**config.mk**
```make
export PLATFORM = asap7
export DESIGN_NAME = pipelined_array_multiplier
export DESIGN_NICKNAME = d
export VERILOG_FILES = /design/src/rtl/pipelined_array_multiplier.sv
export SDC_FILE = /design/constraint.sdc
export NUM_CORES = 1
export LEC_CHECK = 0
export BUFFER_PORTS_ARGS = -buffer_cell BUFx2_ASAP7_75t_R
export CAP_MARGIN = 20
export CORE_MARGIN = 1
export CORE_UTILIZATION = 33
export CORNER = BC
export CTS_CLUSTER_DIAMETER = 20
export DETAILED_ROUTE_END_ITERATION = 7
export GPL_TIMING_DRIVEN = 0
export HOLD_SLACK_MARGIN = 10.0
export PLACE_DENSITY = 0.59
export SLEW_MARGIN = 10
export SYNTH_ARGS = -nofsm -noshare
export SYNTH_HDL_FRONTEND = slang
export SYNTH_SLANG_ARGS = --single-unit
```
**constraint.sdc**
```tcl
# times in ps, capacitances in fF
create_clock -name clk -period 491 [get_ports clk]
set_input_delay 98.2 -clock clk [delete_from_list [all_inputs] [get_ports clk]]
set_output_delay 98.2 -clock clk [all_outputs]
set_load 5 [all_outputs]
```
**src/rtl/pipelined_array_multiplier.sv**
```systemverilog
// Pipelined WIDTH x WIDTH array multiplier, unsigned or Baugh-Wooley signed per operation.
// Partial-product rows are spread evenly over STAGES register stages behind a global stall.
module pam_rows #(
    parameter int WIDTH = 4,
    parameter int K     = 0,
    parameter int R     = 2
) (
    input  logic [WIDTH-1:0]   a,
    input  logic [WIDTH-1:0]   b,
    input  logic               is_signed,
    input  logic [2*WIDTH-1:0] acc,
    output logic [2*WIDTH-1:0] sum
);
    localparam logic [2*WIDTH-1:0] ONE  = {{(2*WIDTH-1){1'b0}}, 1'b1};
    // Baugh-Wooley correction: +2^W and +2^(2W-1), folded in once at the first stage
    localparam logic [2*WIDTH-1:0] BW_K = (ONE << WIDTH) | (ONE << (2*WIDTH-1));

    logic [WIDTH-1:0] pp;

    always_comb begin
        sum = acc;
        pp  = '0;
        if (K == 0 && is_signed)
            sum = sum + BW_K;
        for (int r = 0; r < R; r++) begin
            pp = a & {WIDTH{b[K*R+r]}};
            if (is_signed) begin
                // cross terms with exactly one sign bit are complemented
                if (K*R + r == WIDTH-1)
                    pp[WIDTH-2:0] = ~pp[WIDTH-2:0];
                else
                    pp[WIDTH-1] = ~pp[WIDTH-1];
            end
            sum = sum + ({{WIDTH{1'b0}}, pp} << (K*R + r));
        end
    end
endmodule

module pipelined_array_multiplier #(
    parameter int WIDTH  = 4,
    parameter int STAGES = 2
) (
    input  logic               clk,
    input  logic               rst_n,
    input  logic               in_valid,
    output logic               in_ready,
    input  logic [WIDTH-1:0]   a,
    input  logic [WIDTH-1:0]   b,
    input  logic               is_signed,
    output logic               out_valid,
    input  logic               out_ready,
    output logic [2*WIDTH-1:0] out
);
    localparam int R = WIDTH / STAGES;

    logic              adv;
    logic [STAGES-1:0] vld_pipe;

    assign adv       = !out_valid || out_ready;
    assign in_ready  = adv;
    assign out_valid = vld_pipe[STAGES-1];

    always_ff @(posedge clk or negedge rst_n) begin
        if (!rst_n) begin
            vld_pipe <= '0;
        end else if (adv) begin
            vld_pipe[0] <= in_valid;
            for (int k = 1; k < STAGES; k++)
                vld_pipe[k] <= vld_pipe[k-1];
        end
    end

    genvar k;
    generate
        for (k = 0; k < STAGES; k++) begin : g_stage
            logic [WIDTH-1:0]   op_a, op_b;
            logic               op_sgn;
            logic [2*WIDTH-1:0] op_sum, nxt_sum, sum_r;

            if (k == 0) begin : g_head
                assign op_a   = a;
                assign op_b   = b;
                assign op_sgn = is_signed;
                assign op_sum = '0;
            end else begin : g_link
                assign op_a   = g_stage[k-1].g_fwd.a_r;
                assign op_b   = g_stage[k-1].g_fwd.b_r;
                assign op_sgn = g_stage[k-1].g_fwd.sgn_r;
                assign op_sum = g_stage[k-1].sum_r;
            end

            pam_rows #(.WIDTH(WIDTH), .K(k), .R(R)) u_rows (
                .a        (op_a),
                .b        (op_b),
                .is_signed(op_sgn),
                .acc      (op_sum),
                .sum      (nxt_sum)
            );

            always_ff @(posedge clk or negedge rst_n) begin
                if (!rst_n)   sum_r <= '0;
                else if (adv) sum_r <= nxt_sum;
            end

            // operands only travel as far as the last stage that still needs them
            if (k < STAGES-1) begin : g_fwd
                logic [WIDTH-1:0] a_r, b_r;
                logic             sgn_r;
                always_ff @(posedge clk or negedge rst_n) begin
                    if (!rst_n) begin
                        a_r   <= '0;
                        b_r   <= '0;
                        sgn_r <= 1'b0;
                    end else if (adv) begin
                        a_r   <= op_a;
                        b_r   <= op_b;
                        sgn_r <= op_sgn;
                    end
                end
            end
        end
    endgenerate

    assign out = g_stage[STAGES-1].sum_r;
endmodule

```
==> results_dict.tcl <==
set metrics [dict create \
    yosys.area_share.simple 0.2001 \
    path_clk_slew_ps 29 \
    r2r_slack_ps 191 \
    clock-sinks 23 \
    timing.rr.end "out[6]" \
    drt_iter0_drc 18 \
    gr-total-overflow 0 \
    grt_max_degree 24 \
    synth-xor-area-share 0.08904 \
    num_io_pins 23 \
    grt_pass1_vias 1253 \
    vias 1238 \
    yosysMostFrequentCell "DFFASRHQNx1" \
    required_ps 516 \
    synth_top_area_frac 0.4400 \
    finalSetupTns_ps 0 \
    clkLatencyLatePin_ps 36 \
    fin_nets 201 \
    status "finished clean" \
    cp_cell_sequence "OR2x2, XNOR2x2, FAx1, INVx1, NOR2x1, FAx1, FAx1, XNOR2x2, XNOR2x2, OA21x2" \
    ff2ff_path_depth 10 \
    drtAntennaViolNets 0 \
    internal_power_uw 160.8 \
    critPathMaxFanout 6 \
    synthFlopType "DFFASRHQNx1" \
    routabilityCongestion 0.5037 \
    routed_via_density 5.224 \
    vdd_drop_max_v 0.001725 \
    p_switching_uw 104.9 \
    clkPwrFrac 0.121 \
    ctsLongestPathBuffers 2 \
    async_flop_share 1.000 \
    clockRootBuffer "BUFx2" \
    regArea_um2 8.719 \
    setup_viol 0 \
    cpPeakStageDelay_ps 60 \
    p_comb_frac 0.517 \
    rsz0062_at_grt "no" \
    hold_violations 0 \
    multiInputGateArea_um2 9.958 \
    dp.cells 233 \
    clock_skew_ps 2.916 \
    yosys.area.top_type "DFFASRHQNx1" \
    drive_gt1_frac 0.3481 \
    num_rows 28 \
    hold-path-cell-count 1 \
    area_delta_synth_final_pct 22.30 \
    synth_commonest_cells "DFFASRHQNx1, AO21x1, INVx1, NOR2x1, NAND2x1" \
    fmax_ghz 3.331 \
    synth_cell_types 26 \
    crit_path_start_kind "register" \
    cts.htree.levels 1 \
    fin_crit_ps 300.2 \
    crit_buf_inv 1 \
    die_area_um2 95.02 \
    fin_crit_sh 0.6115 \
    seqPwrFrac 0.362 \
    postSynthRegisterBits 23 \
    switching_share 0.3948 \
    hp-class "register to register" \
    cts_tree "built" \
    hold_end "vld_pipe[1]" \
    synth_cells 134 \
    hpwl_um 261.9 \
    yosysSeqAreaShare 0.4400 \
    min_from "vld_pipe[0]" \
    drc 0 \
    num-fill-cells 319 \
    wl_per_cell_um 1.392 \
    first_pass_iters 4 \
    maxSlewViolCount 0 \
    cp_slowest_cell "DFFASRHQNx1" \
    cts_buffers 3 \
    die_x_um 9.748 \
    synth_area_leaders "DFFASRHQNx1, XNOR2x2, AO21x1" \
    post_cts.repair.setup_buffers 0 \
    synth_compound_area_frac 0.1450 \
    grt_use_total 0.04536 \
    cts-hold-fix-buffers 0 \
    power.total_uw 265.8 \
    slew-limit-headroom 0.7661 \
    diodes 0 \
    syn_area_um2 19.81 \
    synth-adder-area-share 0.06843 \
    grt_pass1_wl_um 567 \
    cts_resized 0 \
    worst_pin_slew_ps 74.86 \
    rr_startpoint "g_stage[0].g_fwd.b_r[3]" \
    synth_comb_area_leader "simple AND/OR/NAND/NOR gates" \
    path_class "register to register" \
    fp.coreArea_um2 58.38 \
    cpLargestDelayFamily "adder cells" \
    syn_area_per_cell_um2 0.1479 \
    arrival_ps 326 \
    leakagePower_nw 11.58 \
    finalWirelength_um 330 \
    ys_warn_count 1 \
    io_buffers 21 \
    power.density_nw_per_um2 10970 \
    fin_cells 237 \
    max_cap_viol_count 0 \
    cp-end-kind "register" \
    die_h_um 9.748 \
    initial_core_util 0.3394 \
]
power groups by stage:
stage / registers [mW] / clock network (mW) / logic, mW
final: 0.0963 / 0.0321 / 0.137
after global routing: 0.0976 / 0.0341 / 0.143
after CTS: 0.0967 / 0.0331 / 0.138
after detailed placement: 0.0986 / 0 / 0.138
after global placement: 0.0984 / 0 / 0.137
after floorplan: 0.0971 / 0 / 0.115
sequential cells by signal, summed over array words and instances, names as in the netlist:
name	flops
out	8
g_stage.sum_r	6
g_stage.g_fwd.a_r	4
g_stage.g_fwd.b_r	2
vld_pipe	2
g_stage.g_fwd.sgn_r	1
layout by cell type (no fill, tap or decap):
cell         netlist  routed
AND3x1             4       4
XNOR2x2           10      10
TIEHIx1            1      23
AND4x1             1       1
OR3x1              2       2
NOR2x1            12      12
BUFx3              1       1
OR4x1              2       2
INVx3              1       1
AOI22x1            1       1
AND2x2             5       5
OR2x2              5       5
NAND2x1           11      11
DFFASRHQNx1       23      23
MAJx2              1       1
OAI21x1            4       4
XOR2x2             1       1
FAx1               6       6
OA21x2             5       5
BUFx2              5      30
INVx1             13      13
AOI221x1           1       1
AO21x1            15      15
NOR2x2             1       1
OA211x2            2       2
AND3x2             1       1
metal layers:
layer,vias up,track usage,wire length [um]
M4,12,0.01307,19
M3,47,0.09094,166
M5,0,0.02111,13
M1,486,-,-
M7,-,0,0
M6,0,0,0
M2,693,0.09599,130
per-stage QoR:
step           area [um^2]  hold slack [ps]  setup WS (ps)  utilization
3_3_place_gp         23.94            38.50          193.7       0.4101
6_report             24.23            38.60          190.8       0.4151
2_1_floorplan        20.78            37.49          203.3            -
4_1_cts              24.23            38.93          188.9       0.4151
5_1_grt              24.23            39.31          182.6       0.4151
3_5_place_dp         23.94            38.53          190.6       0.4101
worst max path at each step:
stage / slack (ps) / end / from / cells after the start
2_1_floorplan: 203 / out[6] / g_stage[0].g_fwd.b_r[3] / 10
3_3_place_gp: 194 / out[6] / g_stage[0].g_fwd.b_r[3] / 10
3_5_place_dp: 191 / out[6] / g_stage[0].g_fwd.b_r[3] / 10
4_1_cts: 189 / out[6] / g_stage[0].g_fwd.b_r[3] / 10
5_1_grt: 183 / out[6] / g_stage[0].g_fwd.b_r[3] / 10
6_report: 191 / out[6] / g_stage[0].g_fwd.b_r[3] / 10
final cells by class:
type | count | share of cell area
multi-input combinational | 90 | 0.4109
sequential | 23 | 0.3598
inverter | 14 | 0.02647
timing repair buffer | 21 | 0.06318
tap | 56 | 0.06739
buffer | 6 | 0.01865
clock buffer | 4 | 0.01203
tie | 23 | 0.04152
cell families after synthesis:
logic type      after synthesis
other cells                   1
simple gates                 44
flops                        23
fa+ha+maj                     7
compound gates               28
xor+xnor                     11
buf+inv                      20
No activity file was read; power rests on OpenSTA's default activity.
